[config.mk]
export PLATFORM = asap7
export DESIGN_NAME = probe_modport_flat
export DESIGN_NICKNAME = d
export VERILOG_FILES = /design/src/rtl/probe_modport_if.sv /design/src/rtl/probe_modport.sv /design/src/flat_wrapper.sv
export SDC_FILE = /design/constraint.sdc
export NUM_CORES = 1
export LEC_CHECK = 0
export ABC_AREA = 1
export BUFFER_PORTS_ARGS = -buffer_cell BUFx2_ASAP7_75t_R
export CORE_MARGIN = 1
export CORE_UTILIZATION = 45
export CORNER = WC
export CTS_CLUSTER_DIAMETER = 50
export DETAILED_ROUTE_END_ITERATION = 6
export PLACE_DENSITY = 0.67
export SYNTH_ARGS = -nofsm -noshare
export SYNTH_HDL_FRONTEND = slang
export SYNTH_SLANG_ARGS = --single-unit
[constraint.sdc]
# times in ps, capacitances in fF
create_clock -name clk -period 1110 [get_ports clk]
set_input_delay 166.5 -clock clk [delete_from_list [all_inputs] [get_ports clk]]
set_output_delay 166.5 -clock clk [all_outputs]
set_load 1 [all_outputs]
[src/rtl/probe_modport_if.sv]
// rtl/probe_modport_if.sv - host/core sideband bundle for probe_modport
// Optional PROBE_ALERT_CNT_EN adds the alert counter outputs.
interface probe_modport_if #(
  parameter int CNT_W = 16
);
  logic             start_i;
  logic             stop_i;
  logic             clr_i;
  logic             dbg_trig_i;
  logic             core_sleep_i;
  logic             alert_minor_i;
  logic             alert_major_i;
  logic             ecall_i;
  logic             fetch_enable_o;
  logic             debug_req_o;
  logic [1:0]       state_o;
  logic             minor_seen_o;
  logic             major_seen_o;
  logic             ecall_seen_o;
  logic             sleep_o;
  logic [CNT_W-1:0] ecall_cnt_o;
`ifdef PROBE_ALERT_CNT_EN
  logic [CNT_W-1:0] minor_cnt_o;
  logic [CNT_W-1:0] major_cnt_o;
`endif

  modport master (
    output start_i, stop_i, clr_i, dbg_trig_i,
           core_sleep_i, alert_minor_i, alert_major_i, ecall_i,
    input  fetch_enable_o, debug_req_o, state_o,
           minor_seen_o, major_seen_o, ecall_seen_o, sleep_o, ecall_cnt_o
`ifdef PROBE_ALERT_CNT_EN
    , input minor_cnt_o, major_cnt_o
`endif
  );

  modport slave (
    input  start_i, stop_i, clr_i, dbg_trig_i,
           core_sleep_i, alert_minor_i, alert_major_i, ecall_i,
    output fetch_enable_o, debug_req_o, state_o,
           minor_seen_o, major_seen_o, ecall_seen_o, sleep_o, ecall_cnt_o
`ifdef PROBE_ALERT_CNT_EN
    , output minor_cnt_o, major_cnt_o
`endif
  );
endinterface

[src/rtl/probe_modport.sv]
// rtl/probe_modport.sv - run-control FSM, sticky flags and event counters for core sideband
// Optional PROBE_ALERT_CNT_EN adds rising-edge counters for the minor/major alerts.
module probe_modport #(
  parameter int CNT_W         = 16,
  parameter int DBG_PULSE     = 4,
  parameter int STOP_ON_ECALL = 1
) (
  input logic           clk,
  input logic           rst_n,
  probe_modport_if.slave bus
);
  localparam int DW = $clog2(DBG_PULSE + 1);

  typedef enum logic [1:0] {
    ST_IDLE  = 2'b00,
    ST_RUN   = 2'b01,
    ST_DONE  = 2'b10,
    ST_FAULT = 2'b11
  } state_e;

  state_e           state_q, state_d;
  logic [DW-1:0]    dbg_cnt_q, dbg_cnt_d;
  logic             trig_q, ecall_q, sleep_q;
  logic             minor_seen_q, minor_seen_d;
  logic             major_seen_q, major_seen_d;
  logic             ecall_seen_q, ecall_seen_d;
  logic [CNT_W-1:0] ecall_cnt_q, ecall_cnt_d;
  logic             trig_rise, ecall_rise;
`ifdef PROBE_ALERT_CNT_EN
  logic             minor_q, major_q;
  logic [CNT_W-1:0] minor_cnt_q, minor_cnt_d;
  logic [CNT_W-1:0] major_cnt_q, major_cnt_d;
`endif

  // Saturating increment; clear has priority over the increment.
  function automatic logic [CNT_W-1:0] cnt_next(input logic [CNT_W-1:0] c,
                                                input logic inc, input logic clr);
    if (clr)
      return '0;
    else if (inc && (c != {CNT_W{1'b1}}))
      return c + 1'b1;
    else
      return c;
  endfunction

  assign trig_rise  = bus.dbg_trig_i & ~trig_q;
  assign ecall_rise = bus.ecall_i & ~ecall_q;

  always_comb begin
    state_d      = state_q;
    dbg_cnt_d    = dbg_cnt_q;
    minor_seen_d = bus.clr_i ? 1'b0 : (minor_seen_q | bus.alert_minor_i);
    major_seen_d = bus.clr_i ? 1'b0 : (major_seen_q | bus.alert_major_i);
    ecall_seen_d = bus.clr_i ? 1'b0 : (ecall_seen_q | bus.ecall_i);
    ecall_cnt_d  = cnt_next(ecall_cnt_q, ecall_rise, bus.clr_i);
`ifdef PROBE_ALERT_CNT_EN
    minor_cnt_d  = cnt_next(minor_cnt_q, bus.alert_minor_i & ~minor_q, bus.clr_i);
    major_cnt_d  = cnt_next(major_cnt_q, bus.alert_major_i & ~major_q, bus.clr_i);
`endif

    unique case (state_q)
      ST_IDLE: begin
        if (bus.start_i)
          state_d = ST_RUN;
      end
      ST_RUN: begin
        if (bus.alert_major_i)
          state_d = ST_FAULT;
        else if (bus.stop_i)
          state_d = ST_IDLE;
        else if (ecall_rise && (STOP_ON_ECALL != 0))
          state_d = ST_DONE;
      end
      default: begin
        if (bus.clr_i)
          state_d = ST_IDLE;
      end
    endcase

    // Pulse is cut in the same cycle the FSM leaves RUN.
    if (state_d != ST_RUN)
      dbg_cnt_d = '0;
    else if (dbg_cnt_q != '0)
      dbg_cnt_d = dbg_cnt_q - 1'b1;
    else if ((state_q == ST_RUN) && trig_rise)
      dbg_cnt_d = DW'(DBG_PULSE);
  end

  always_ff @(posedge clk or negedge rst_n) begin
    if (!rst_n) begin
      state_q      <= ST_IDLE;
      dbg_cnt_q    <= '0;
      trig_q       <= 1'b0;
      ecall_q      <= 1'b0;
      sleep_q      <= 1'b0;
      minor_seen_q <= 1'b0;
      major_seen_q <= 1'b0;
      ecall_seen_q <= 1'b0;
      ecall_cnt_q  <= '0;
`ifdef PROBE_ALERT_CNT_EN
      minor_q      <= 1'b0;
      major_q      <= 1'b0;
      minor_cnt_q  <= '0;
      major_cnt_q  <= '0;
`endif
    end else begin
      state_q      <= state_d;
      dbg_cnt_q    <= dbg_cnt_d;
      trig_q       <= bus.dbg_trig_i;
      ecall_q      <= bus.ecall_i;
      sleep_q      <= bus.core_sleep_i;
      minor_seen_q <= minor_seen_d;
      major_seen_q <= major_seen_d;
      ecall_seen_q <= ecall_seen_d;
      ecall_cnt_q  <= ecall_cnt_d;
`ifdef PROBE_ALERT_CNT_EN
      minor_q      <= bus.alert_minor_i;
      major_q      <= bus.alert_major_i;
      minor_cnt_q  <= minor_cnt_d;
      major_cnt_q  <= major_cnt_d;
`endif
    end
  end

  assign bus.fetch_enable_o = (state_q == ST_RUN);
  assign bus.debug_req_o    = (dbg_cnt_q != '0);
  assign bus.state_o        = state_q;
  assign bus.minor_seen_o   = minor_seen_q;
  assign bus.major_seen_o   = major_seen_q;
  assign bus.ecall_seen_o   = ecall_seen_q;
  assign bus.sleep_o        = sleep_q;
  assign bus.ecall_cnt_o    = ecall_cnt_q;
`ifdef PROBE_ALERT_CNT_EN
  assign bus.minor_cnt_o    = minor_cnt_q;
  assign bus.major_cnt_o    = major_cnt_q;
`endif
endmodule

[src/flat_wrapper.sv]
// flat-port wrapper written by rule: the top's interface ports become plain ports
module probe_modport_flat 
#(
  parameter int CNT_W         = 16,
  parameter int DBG_PULSE     = 4,
  parameter int STOP_ON_ECALL = 1
)
  (clk, rst_n, bus_start_i, bus_stop_i, bus_clr_i, bus_dbg_trig_i, bus_core_sleep_i, bus_alert_minor_i, bus_alert_major_i, bus_ecall_i, bus_fetch_enable_o, bus_debug_req_o, bus_state_o, bus_minor_seen_o, bus_major_seen_o, bus_ecall_seen_o, bus_sleep_o, bus_ecall_cnt_o);
  probe_modport_if #(.CNT_W(CNT_W)) bus_i ();
  input logic clk;
  input logic rst_n;
  input wire logic [$bits(bus_i.start_i)-1:0] bus_start_i;
  input wire logic [$bits(bus_i.stop_i)-1:0] bus_stop_i;
  input wire logic [$bits(bus_i.clr_i)-1:0] bus_clr_i;
  input wire logic [$bits(bus_i.dbg_trig_i)-1:0] bus_dbg_trig_i;
  input wire logic [$bits(bus_i.core_sleep_i)-1:0] bus_core_sleep_i;
  input wire logic [$bits(bus_i.alert_minor_i)-1:0] bus_alert_minor_i;
  input wire logic [$bits(bus_i.alert_major_i)-1:0] bus_alert_major_i;
  input wire logic [$bits(bus_i.ecall_i)-1:0] bus_ecall_i;
  output wire logic [$bits(bus_i.fetch_enable_o)-1:0] bus_fetch_enable_o;
  output wire logic [$bits(bus_i.debug_req_o)-1:0] bus_debug_req_o;
  output wire logic [$bits(bus_i.state_o)-1:0] bus_state_o;
  output wire logic [$bits(bus_i.minor_seen_o)-1:0] bus_minor_seen_o;
  output wire logic [$bits(bus_i.major_seen_o)-1:0] bus_major_seen_o;
  output wire logic [$bits(bus_i.ecall_seen_o)-1:0] bus_ecall_seen_o;
  output wire logic [$bits(bus_i.sleep_o)-1:0] bus_sleep_o;
  output wire logic [$bits(bus_i.ecall_cnt_o)-1:0] bus_ecall_cnt_o;
  assign bus_i.start_i = bus_start_i;
  assign bus_i.stop_i = bus_stop_i;
  assign bus_i.clr_i = bus_clr_i;
  assign bus_i.dbg_trig_i = bus_dbg_trig_i;
  assign bus_i.core_sleep_i = bus_core_sleep_i;
  assign bus_i.alert_minor_i = bus_alert_minor_i;
  assign bus_i.alert_major_i = bus_alert_major_i;
  assign bus_i.ecall_i = bus_ecall_i;
  assign bus_fetch_enable_o = bus_i.fetch_enable_o;
  assign bus_debug_req_o = bus_i.debug_req_o;
  assign bus_state_o = bus_i.state_o;
  assign bus_minor_seen_o = bus_i.minor_seen_o;
  assign bus_major_seen_o = bus_i.major_seen_o;
  assign bus_ecall_seen_o = bus_i.ecall_seen_o;
  assign bus_sleep_o = bus_i.sleep_o;
  assign bus_ecall_cnt_o = bus_i.ecall_cnt_o;
  probe_modport #(.CNT_W(CNT_W), .DBG_PULSE(DBG_PULSE), .STOP_ON_ECALL(STOP_ON_ECALL)) u_core (.clk(clk), .rst_n(rst_n), .bus(bus_i));
endmodule
==> results of run 1 <==
-- worst min-delay path by stage --
stage | startpoint | to
after global placement | u_core.bus.ecall_cnt_o[13] | u_core.bus.ecall_cnt_o[13]
final | bus_core_sleep_i | u_core.bus.sleep_o
after floorplan | u_core.bus.ecall_cnt_o[13] | u_core.bus.ecall_cnt_o[13]
after global routing | bus_core_sleep_i | u_core.bus.sleep_o
after detailed placement | u_core.bus.ecall_cnt_o[13] | u_core.bus.ecall_cnt_o[13]
after CTS | bus_core_sleep_i | u_core.bus.sleep_o
-- metrics by stage --
step	util (%)	hold slack [ps]
3_3_place_gp	54.2	95.9
6_report	54.7	77.5
3_5_place_dp	54.2	97.8
2_1_floorplan	-	87.0
5_1_grt	54.7	72.1
4_1_cts	54.7	76.3
-- registers in the layout, indices dropped and copies added (netlist names) --
register / flops
u_core.bus.state_o: 2
u_core.bus.ecall_cnt_o: 16
u_core.bus.sleep_o: 1
u_core.trig_q: 1
u_core.dbg_cnt_q: 3
u_core.bus.major_seen_o: 1
u_core.bus.minor_seen_o: 1
u_core.ecall_q: 1
u_core.bus.ecall_seen_o: 1
-- critical path, cell delays in order (launching register included) --
cell         delay (ps)
DFFASRHQNx1         116
NOR2x2               37
NAND2x2              46
NOR2x2               51
NAND2x2              39
NOR2x2               25
AOI21x1             111
OAI21x1              52
NAND2x2              24
-- power breakdown --
| part | switching, mW | internal [mW] | leakage (nW) |
|---|---|---|---|
| Combinational | 0.00969 | 0.00594 | 244 |
| Sequential | 0.00184 | 0.0169 | 54.1 |
| Clock | 0.00661 | 0.00288 | 3.77 |
-- cell families (layout without fill, tap and decap cells) --
kind of cell | Yosys count | count (layout) | synth area share [%]
flops | 27 | 27 | 38.2
xor+xnor | 2 | 2 | 1.20
compound gates | 44 | 44 | 18.2
buf+inv | 42 | 73 | 8.11
simple gates | 77 | 77 | 34.2
other cells | 1 | 27 | 0.163
-- cell type report --
class,instances,share of cell area (%)
multi-input combinational,123,45.2
clock buffer,4,0.919
tie,27,3.72
sequential,27,32.3
inverter,35,4.92
timing repair buffer,34,7.81
tap,56,5.15
-- routing by layer --
| metal | GRT usage (%) | wire length [um] |
|---|---|---|
| M2 | 13.8 | 177 |
| M3 | 12.5 | 232 |
| M4 | 1.94 | 32 |
| M5 | 1.58 | 12 |
| M6 | 0 | 0 |
| M7 | 0 | 0 |
-- layout by cell type, fill, tap and decap left out, drive strengths merged --
cell,instances
BUF,38
NOR2,20
AO21,5
OR3,1
AND3,7
DFFASRHQN,27
OAI21,21
XOR2,2
AND2,3
NAND2,24
OA21,8
INV,35
NAND3,13
AOI21,10
TIEHI,27
NOR3,9
==> impl_metrics.json, run 1 <==
{
  "drv_cap": 0,
  "die-area_um2": 94.4,
  "worstSkewPairLatency_ps": 76,
  "fp.dieH_um": 9.72,
  "worst_slack_ps": 577,
  "multiInputGateArea_um2": 14.3,
  "crit_path_max_fanout": 14,
  "finalClockSkew_ps": 8.58,
  "yosysWarningCount": 1,
  "wire_per_inst_um": 1.49,
  "syn_inst": 193,
  "hold_viol": 0,
  "ys_seq_area_share_pct": 38.2,
  "end_kind": "flip-flop",
  "maxSlewHeadroom_pct": 26.5,
  "place.port_buffers": 33,
  "power.density_mw_per_mm2": 1390,
  "rows": 28,
  "fill_cells": 346,
  "avgViaCountPerCell": 5.85,
  "period_minus_slack_ps": 533,
  "track_usage_pct": 6.15,
  "place_inst": 302,
  "hold_path_depth": 1,
  "holdCritPathClass": "in -> reg",
  "crit_path_start": "u_core.bus.ecall_cnt_o[1]",
  "seqCellArea_um2": 10.2,
  "design_area_um2": 31.7,
  "postPlaceCellArea_um2": 31.4,
  "h-tree-depth": 1,
  "ys.flop_type": "DFFASRHQNx1",
  "gr-total-overflow": 0,
  "ys_seq_elements": 27,
  "drc": 0,
  "drt_wl_total_um": 455,
  "antenna_left": 0,
  "yosysMostFrequentCell": "INVx1",
  "vias": 1790,
  "place_ws_ps": 546,
  "status": "complete, no violations",
  "synth_top_area_cell": "DFFASRHQNx1",
  "hold_buffers": 0,
  "grt_start_max_net_pins": 28,
  "clock_path_buffers": 2,
  "grt_pass1_wl_um": 772,
  "synth_cell_types": 21,
  "cp.arrival_ps": 584,
  "p_leak_nw": 302,
  "firstDrtPassIters": 3,
  "rsz0062_at_grt": "false",
  "synthTopCellsByCount": "34 x INVx1, 27 x DFFASRHQNx1, 21 x OAI21x1, 17 x NOR2x1",
  "cts_setup_buffers": 0,
  "ir_drop_mv": 0.390,
  "cts-root-buf": "BUFx2",
  "fin_nets": 261,
  "syn2layout_area_growth_pct": 18.4,
  "fp.dieW_um": 9.72,
  "place_congestion": 0.506,
  "numCtsBuffers": 3,
  "finalSetupTns_ps": 0,
  "fmax_ghz": 1.88,
  "endpoint": "u_core.bus.ecall_cnt_o[7]",
  "reg2reg_from": "u_core.bus.ecall_cnt_o[1]",
  "core_um2": 58.0,
  "required_ps": 1161,
  "netlist.area_leader.share_pct": 38.2,
  "r2r.worst_path.cells": 8,
  "io_pins": 34,
  "initial_core_util_pct": 46.2,
  "stdcell_count": 306,
  "drv_slew": 0,
  "netlist_area_um2": 26.8,
  "avgSynthCellArea_um2": 0.139,
  "finalSetupViolCount": 0,
  "n_antenna_cell": 0,
  "async_flop_share_pct": 100,
  "fin_crit_sh_pct": 48.0,
  "synth_top_cells_by_area": "DFFASRHQNx1 38%, OAI21x1 9.1%, NAND3x1 7.8%, NAND2x2 6.0%, INVx1 5.5%",
  "worst_slew_pin_slew_ps": 235,
  "layout-drive-gt1-share_pct": 26.8,
  "drt_iter0_drc": 26,
  "critPathLaunchType": "flip-flop",
  "grt_pass1_vias": 1744,
  "path_class": "reg -> reg",
  "tritoncts": "built",
  "clkSinkCount": 27,
  "clkTransAtPathRegs_ps": 69,
  "p_total_uw": 44.1,
  "place_hpwl_um": 351,
  "cts_resized": 0,
  "rr_endpoint": "u_core.bus.ecall_cnt_o[7]",
  "rrSetupSlack_ps": 577
}
No activity file was read; power rests on OpenSTA's default activity.
==> run 2: changes to the inputs <==
==> constraint.sdc (replaced) <==
# times in ps, capacitances in fF
create_clock -name clk -period 550 [get_ports clk]
set_input_delay 82.5 -clock clk [delete_from_list [all_inputs] [get_ports clk]]
set_output_delay 82.5 -clock clk [all_outputs]
set_load 1 [all_outputs]
==> run 2 against run 1 <==
Against the previous run:
- total power up 100%
- routed wire length up 2.2%
- final cell count up 2.0%
- clock skew grew 0.50 ps
- combinational power increased by 100%
- non-clock buffer count rose by 6
- register-to-register slack got worse by 500 ps
- global-route usage is essentially flat
- die area is the same
- first-iteration DRC count is 77% higher
- critical path depth is 1 higher
- critical endpoint is now u_core.bus.ecall_cnt_o[4]
==> impl_metrics.json, run 2 (synthesis results as in run 1) <==
{
  "vias": 1797,
  "io_pins": 34,
  "clkSinkCount": 27,
  "clock_power_share_pct": 21.9,
  "h-tree-depth": 1,
  "drt_wl_total_um": 465,
  "worstSkewPairLatency_ps": 78,
  "drt_iter0_drc": 46,
  "holdCritPathClass": "in -> reg",
  "fin_nets": 267,
  "worst_slew_pin_slew_ps": 206,
  "drv_slew": 0,
  "intPower_uw": 52.2,
  "max_stage_delay_ps": 117,
  "clock_path_buffers": 2,
  "tritoncts": "built",
  "crit_path_max_fanout": 14,
  "seqPwrFrac_pct": 42.0,
  "p_total_uw": 89.7,
  "place_hpwl_um": 359,
  "fp.dieW_um": 9.72,
  "numCtsBuffers": 3,
  "syn2layout_area_growth_pct": 20.1,
  "path_class": "reg -> reg",
  "critPathLaunchType": "flip-flop",
  "wire_per_inst_um": 1.49,
  "finalSetupViolCount": 0,
  "crit_top_cell": "NAND2x2",
  "swShare_pct": 41.4,
  "finalSetupTns_ps": 0,
  "place_congestion": 0.513,
  "cts_setup_buffers": 0,
  "rr_endpoint": "u_core.bus.ecall_cnt_o[4]",
  "reg2reg_from": "u_core.bus.ecall_cnt_o[3]",
  "cts-root-buf": "BUFx2",
  "mostFrequentLayoutCell": "BUFx2",
  "crit_family": "simple AND/OR/NAND/NOR gates",
  "layout-drive-gt1-share_pct": 28.5,
  "hold_viol": 0,
  "holdPathEnd": "u_core.bus.sleep_o",
  "whs_ps": 16.8,
  "grt_pass1_wl_um": 778,
  "hold_path_depth": 2,
  "fin_crit_sh_pct": 85.8,
  "grt_pass1_vias": 1753,
  "end_kind": "flip-flop",
  "power.density_mw_per_mm2": 2790,
  "p_sw_uw": 37.2,
  "largest_register_ffs": 16,
  "p_comb_share_pct": 36.1,
  "place.port_buffers": 33,
  "finalClockSkew_ps": 9.08,
  "worst_path_max_delay_cell": "DFFASRHQNx1",
  "worst_slack_ps": 77.9,
  "layout_common_cells": "43 x BUFx2, 33 x INVx1, 27 x DFFASRHQNx1, 27 x TIEHIx1, 21 x OAI21x1",
  "r2r.worst_path.cells": 9,
  "core_um2": 58.0,
  "period_minus_slack_ps": 472,
  "drv_cap": 0,
  "gr-total-overflow": 0,
  "clkTransAtPathRegs_ps": 72,
  "ir_drop_mv": 0.998,
  "initial_core_util_pct": 46.2,
  "track_usage_pct": 6.20,
  "rsz0062_at_grt": "false",
  "antenna_left": 0,
  "fmax_ghz": 2.12,
  "worst-path-buf-inv": 1,
  "place_ws_ps": 88.9,
  "rows": 28,
  "maxSlewHeadroom_pct": 35.5,
  "n_antenna_cell": 0,
  "rrSetupSlack_ps": 78,
  "drc": 0,
  "die-area_um2": 94.4,
  "required_ps": 602,
  "avgViaCountPerCell": 5.76,
  "cp_cell_sequence": "NOR2x1, NAND2x2, NOR2x2, NAND2x2, NOR2x2, AOI21x1, BUFx3, OAI21x1, NAND2x2",
  "grt_start_max_net_pins": 28,
  "status": "complete, no violations",
  "cp.arrival_ps": 524,
  "fp.dieH_um": 9.72,
  "firstDrtPassIters": 3,
  "hp-start": "bus_core_sleep_i",
  "p_leak_nw": 308
}
## run 2: changes by cell type in the layout (fill, tap and decap cells not counted), sizes merged
cell and delta:
BUF +6
## run 2: final cells by class
type	instances	area [um^2]
fill	309	25.8
clock buffer	4	0.292
timing repair buffer	40	2.93
multi-input combinational	123	14.3
sequential	27	10.2
tap	56	1.63
inverter	35	1.56
tie	27	1.18
## run 2: power by group through the flow
stage | sequential (mW) | clock, mW | combinational [mW]
finish | 0.0377 | 0.0197 | 0.0324
global route | 0.0380 | 0.0213 | 0.0344
CTS | 0.0378 | 0.0202 | 0.0328
detailed placement | 0.0387 | 0 | 0.0325
global placement | 0.0387 | 0 | 0.0323
floorplan | 0.0383 | 0 | 0.0242
## run 2: repair_timing
action,in CTS,in global routing
hold buffers,3,0
resized for setup,0,0
endpoints found under the hold margin,3,0
setup endpoints to repair,0,0
## run 2: worst max-delay path by stage
stage / startpoint / endpoint / slack [ps] / cells after the start
after floorplan: u_core.bus.ecall_cnt_o[0] / u_core.bus.ecall_cnt_o[10] / 107 / 9
after global placement: u_core.bus.ecall_cnt_o[3] / u_core.bus.ecall_cnt_o[10] / 91 / 9
after detailed placement: u_core.bus.ecall_cnt_o[3] / u_core.bus.ecall_cnt_o[4] / 89 / 9
after CTS: u_core.bus.ecall_cnt_o[3] / u_core.bus.ecall_cnt_o[4] / 80 / 9
after global routing: u_core.bus.ecall_cnt_o[3] / u_core.bus.ecall_cnt_o[10] / 62 / 9
final: u_core.bus.ecall_cnt_o[3] / u_core.bus.ecall_cnt_o[4] / 78 / 9
## run 2: layer usage
metal | wire, um | share of wire [%] | global-route usage, %
M4 | 31 | 6.7 | 1.73
M6 | 0 | 0 | 0
M2 | 186 | 40 | 13.8
M5 | 14 | 3.0 | 1.80
M3 | 233 | 50 | 12.7
M7 | 0 | 0 | 0
## run 2: through the flow
step	cells	utilization [%]	area [um^2]
after detailed placement	305	54.6	31.7
after global routing	312	55.5	32.2
after CTS	312	55.5	32.2
after floorplan	219	-	27.9
after global placement	305	54.6	31.7
final	312	55.5	32.2
==> run 3: changes to the inputs <==
--- a/config.mk
+++ b/config.mk
@@ -5,14 +5,13 @@
 export SDC_FILE = /design/constraint.sdc
 export NUM_CORES = 1
 export LEC_CHECK = 0
-export ABC_AREA = 1
 export BUFFER_PORTS_ARGS = -buffer_cell BUFx2_ASAP7_75t_R
 export CORE_MARGIN = 1
 export CORE_UTILIZATION = 45
 export CORNER = WC
 export CTS_CLUSTER_DIAMETER = 50
 export DETAILED_ROUTE_END_ITERATION = 6
-export PLACE_DENSITY = 0.67
+export PLACE_DENSITY = 0.68
 export SYNTH_ARGS = -nofsm -noshare
 export SYNTH_HDL_FRONTEND = slang
 export SYNTH_SLANG_ARGS = --single-unit
==> run 3 against run 2 <==
Against the previous run:
- clock power is 2% lower
- critical path type unchanged
- clock skew down 0.70 ps
- sequential power down 7.2%
- largest cell class is now registers
- via count down 11%
- core utilization up 1.7 points
- hold slack improved by 0.65 ps
- count of clock-buffer cells in the layout unchanged
- total power shrank 16%
- synthesized area down 18%
- global-route usage rose by 0.36 points
- flip-flop and latch count stayed put
==> impl_metrics.json, run 3 <==
{
  "status": "complete, no violations",
  "maxSlewHeadroom_pct": 42.4,
  "fmax_ghz": 2.12,
  "netlist.area_leader.share_pct": 46.6,
  "drt_iter0_drc": 11,
  "p_comb_share_pct": 28.1,
  "finalSetupViolCount": 0,
  "track_usage_pct": 6.56,
  "worstSkewPairLatency_ps": 77,
  "synth_top_area_cell": "DFFASRHQNx1",
  "cts-root-buf": "BUFx2",
  "hold_buffers": 3,
  "core_um2": 46.7,
  "netlist_area_um2": 22.0,
  "holdPathEnd": "u_core.bus.sleep_o",
  "wl_m4_um": 38,
  "initial_core_util_pct": 47.1,
  "intPower_uw": 48.2,
  "largest_register_ffs": 16,
  "reg2reg_from": "u_core.bus.ecall_cnt_o[14]",
  "ys.flop_type": "DFFASRHQNx1",
  "end_kind": "flip-flop",
  "synthTopCellsByCount": "27 x DFFASRHQNx1, 27 x INVx1, 14 x AO21x1, 10 x AND3x1",
  "h-tree-depth": 1,
  "avgSynthCellArea_um2": 0.146,
  "drt-m2-wl_um": 154,
  "numCtsBuffers": 3,
  "hold_viol": 0,
  "path_class": "reg -> reg",
  "grt_pass1_vias": 1506,
  "required_ps": 602,
  "n_antenna_cell": 0,
  "avgViaCountPerCell": 6.10,
  "mostFrequentLayoutCell": "BUFx2",
  "power.density_mw_per_mm2": 2830,
  "place.port_buffers": 33,
  "drv_cap": 0,
  "die-area_um2": 80.8,
  "finalClockSkew_ps": 8.38,
  "synth_cell_types": 32,
  "rows": 25,
  "cp.arrival_ps": 525,
  "drv_slew": 0,
  "grt_start_max_net_pins": 28,
  "syn2layout_area_growth_pct": 21.5,
  "holdCritPathClass": "in -> reg",
  "swShare_pct": 35.8,
  "ir_drop_mv": 0.944,
  "rsz0062_at_grt": "false",
  "period_minus_slack_ps": 473,
  "final_core_util_pct": 57.2,
  "rrSetupSlack_ps": 77,
  "yosysWarningCount": 1,
  "place_congestion": 0.540,
  "synth_top_cells_by_area": "DFFASRHQNx1 47%, AO21x1 5.6%, INVx1 5.4%, AND3x1 4.0%, AND3x2 2.8%",
  "crit_path_max_fanout": 18,
  "cts_setup_buffers": 0,
  "vias": 1598,
  "layout-drive-gt1-share_pct": 31.1,
  "ys_seq_area_share_pct": 46.6,
  "clock_path_buffers": 2,
  "wire_per_inst_um": 1.58,
  "layout_common_cells": "42 x BUFx2, 27 x INVx1, 27 x DFFASRHQNx1, 27 x TIEHIx1, 14 x AO21x1",
  "ys_seq_elements": 27,
  "clkSinkCount": 27,
  "fin_crit_sh_pct": 85.9,
  "syn_inst": 151,
  "cts_resized": 0,
  "clock_power_share_pct": 25.5,
  "critPathLaunchType": "flip-flop",
  "drc": 0,
  "seqPwrFrac_pct": 46.4,
  "worst_slew_pin_slew_ps": 184,
  "rr_endpoint": "u_core.bus.ecall_cnt_o[6]",
  "p_sw_uw": 27.0,
  "async_flop_share_pct": 100,
  "r2r.worst_path.cells": 5,
  "place_hpwl_um": 311,
  "clkTransAtPathRegs_ps": 70,
  "hold_path_depth": 2,
  "p_leak_nw": 260,
  "antenna_left": 0,
  "tritoncts": "built",
  "finalSetupTns_ps": 0,
  "fill_cells": 239,
  "hp-start": "bus_core_sleep_i",
  "gr-total-overflow": 0,
  "fp.dieW_um": 8.99,
  "io_pins": 34,
  "wl_m3_um": 210,
  "drt_wl_total_um": 415,
  "fin_nets": 223,
  "grt_pass1_wl_um": 668,
  "fp.dieH_um": 8.99,
  "firstDrtPassIters": 3
}
[run 3: power by group through the flow]
stage          logic (mW)  registers (mW)  clock network (mW)
3_3_place_gp       0.0206          0.0359                   0
6_report           0.0212          0.0350              0.0193
3_5_place_dp       0.0209          0.0360                   0
2_1_floorplan      0.0150          0.0357                   0
5_1_grt            0.0224          0.0352              0.0207
4_1_cts            0.0213          0.0350              0.0198
[run 3: logic make-up (layout without fill, tap and decap cells)]
family / count (synthesis) / in the layout / share of synthesized area [%]
flip-flops: 27 / 27 / 46.6
buffers and inverters: 34 / 69 / 9.62
AND/OR/NAND/NOR: 57 / 57 / 27.7
AO/OA/AOI/OAI: 32 / 32 / 15.9
other: 1 / 27 / 0.199
[run 3: through the flow]
| stage | total power [mW] | instances | worst slack [ps] | hold WS [ps] | instance area [um^2] |
|---|---|---|---|---|---|
| 2_1_floorplan | 0.0507 | 177 | 104 | 54.3 | 23.1 |
| 3_3_place_gp | 0.0565 | 255 | 90.6 | 89.4 | 26.2 |
| 3_5_place_dp | 0.0569 | 255 | 85.4 | 89.4 | 26.2 |
| 4_1_cts | 0.0761 | 262 | 76.6 | 15.2 | 26.7 |
| 5_1_grt | 0.0783 | 262 | 65.4 | 12.8 | 26.7 |
| 6_report | 0.0755 | 262 | 77.4 | 17.4 | 26.7 |
[run 3: how the worst max path moves through the flow]
stage,end,depth (start not counted),slack (ps),from
2_1_floorplan,u_core.bus.ecall_cnt_o[6],7,104,u_core.bus.ecall_cnt_o[4]
3_3_place_gp,u_core.bus.ecall_cnt_o[6],5,91,u_core.bus.ecall_cnt_o[14]
3_5_place_dp,u_core.bus.ecall_cnt_o[6],5,85,u_core.bus.ecall_cnt_o[14]
4_1_cts,u_core.bus.ecall_cnt_o[6],5,77,u_core.bus.ecall_cnt_o[14]
5_1_grt,u_core.bus.ecall_cnt_o[6],5,65,u_core.bus.ecall_cnt_o[14]
6_report,u_core.bus.ecall_cnt_o[6],5,77,u_core.bus.ecall_cnt_o[14]
[run 3: per-layer routing]
metal	up-vias	GRT usage (%)	part of all wire, %
M6	0	0	0
M5	0	1.98	2.7
M7	-	0	0
M4	18	2.68	9.2
M3	79	13.8	51
M1	604	-	-
M2	897	13.4	37
[run 3: worst max-delay path, cell delays in order, from the launching register on]
cell and delay, ps:
DFFASRHQNx1 136, OR5x1 87, OR4x1 54, BUFx2 72, NAND3x2 51, AND3x2 48
[run 3: cell type report]
type                       instances  area, um^2  share of cell area [%]
timing repair buffer              38        2.77                    10.4
sequential                        27        10.2                    38.3
tap                               50        1.46                    5.46
clock buffer                       4       0.292                    1.09
inverter                          27        1.18                    4.42
multi-input combinational         89        9.58                    35.9
tie                               27        1.18                    4.42
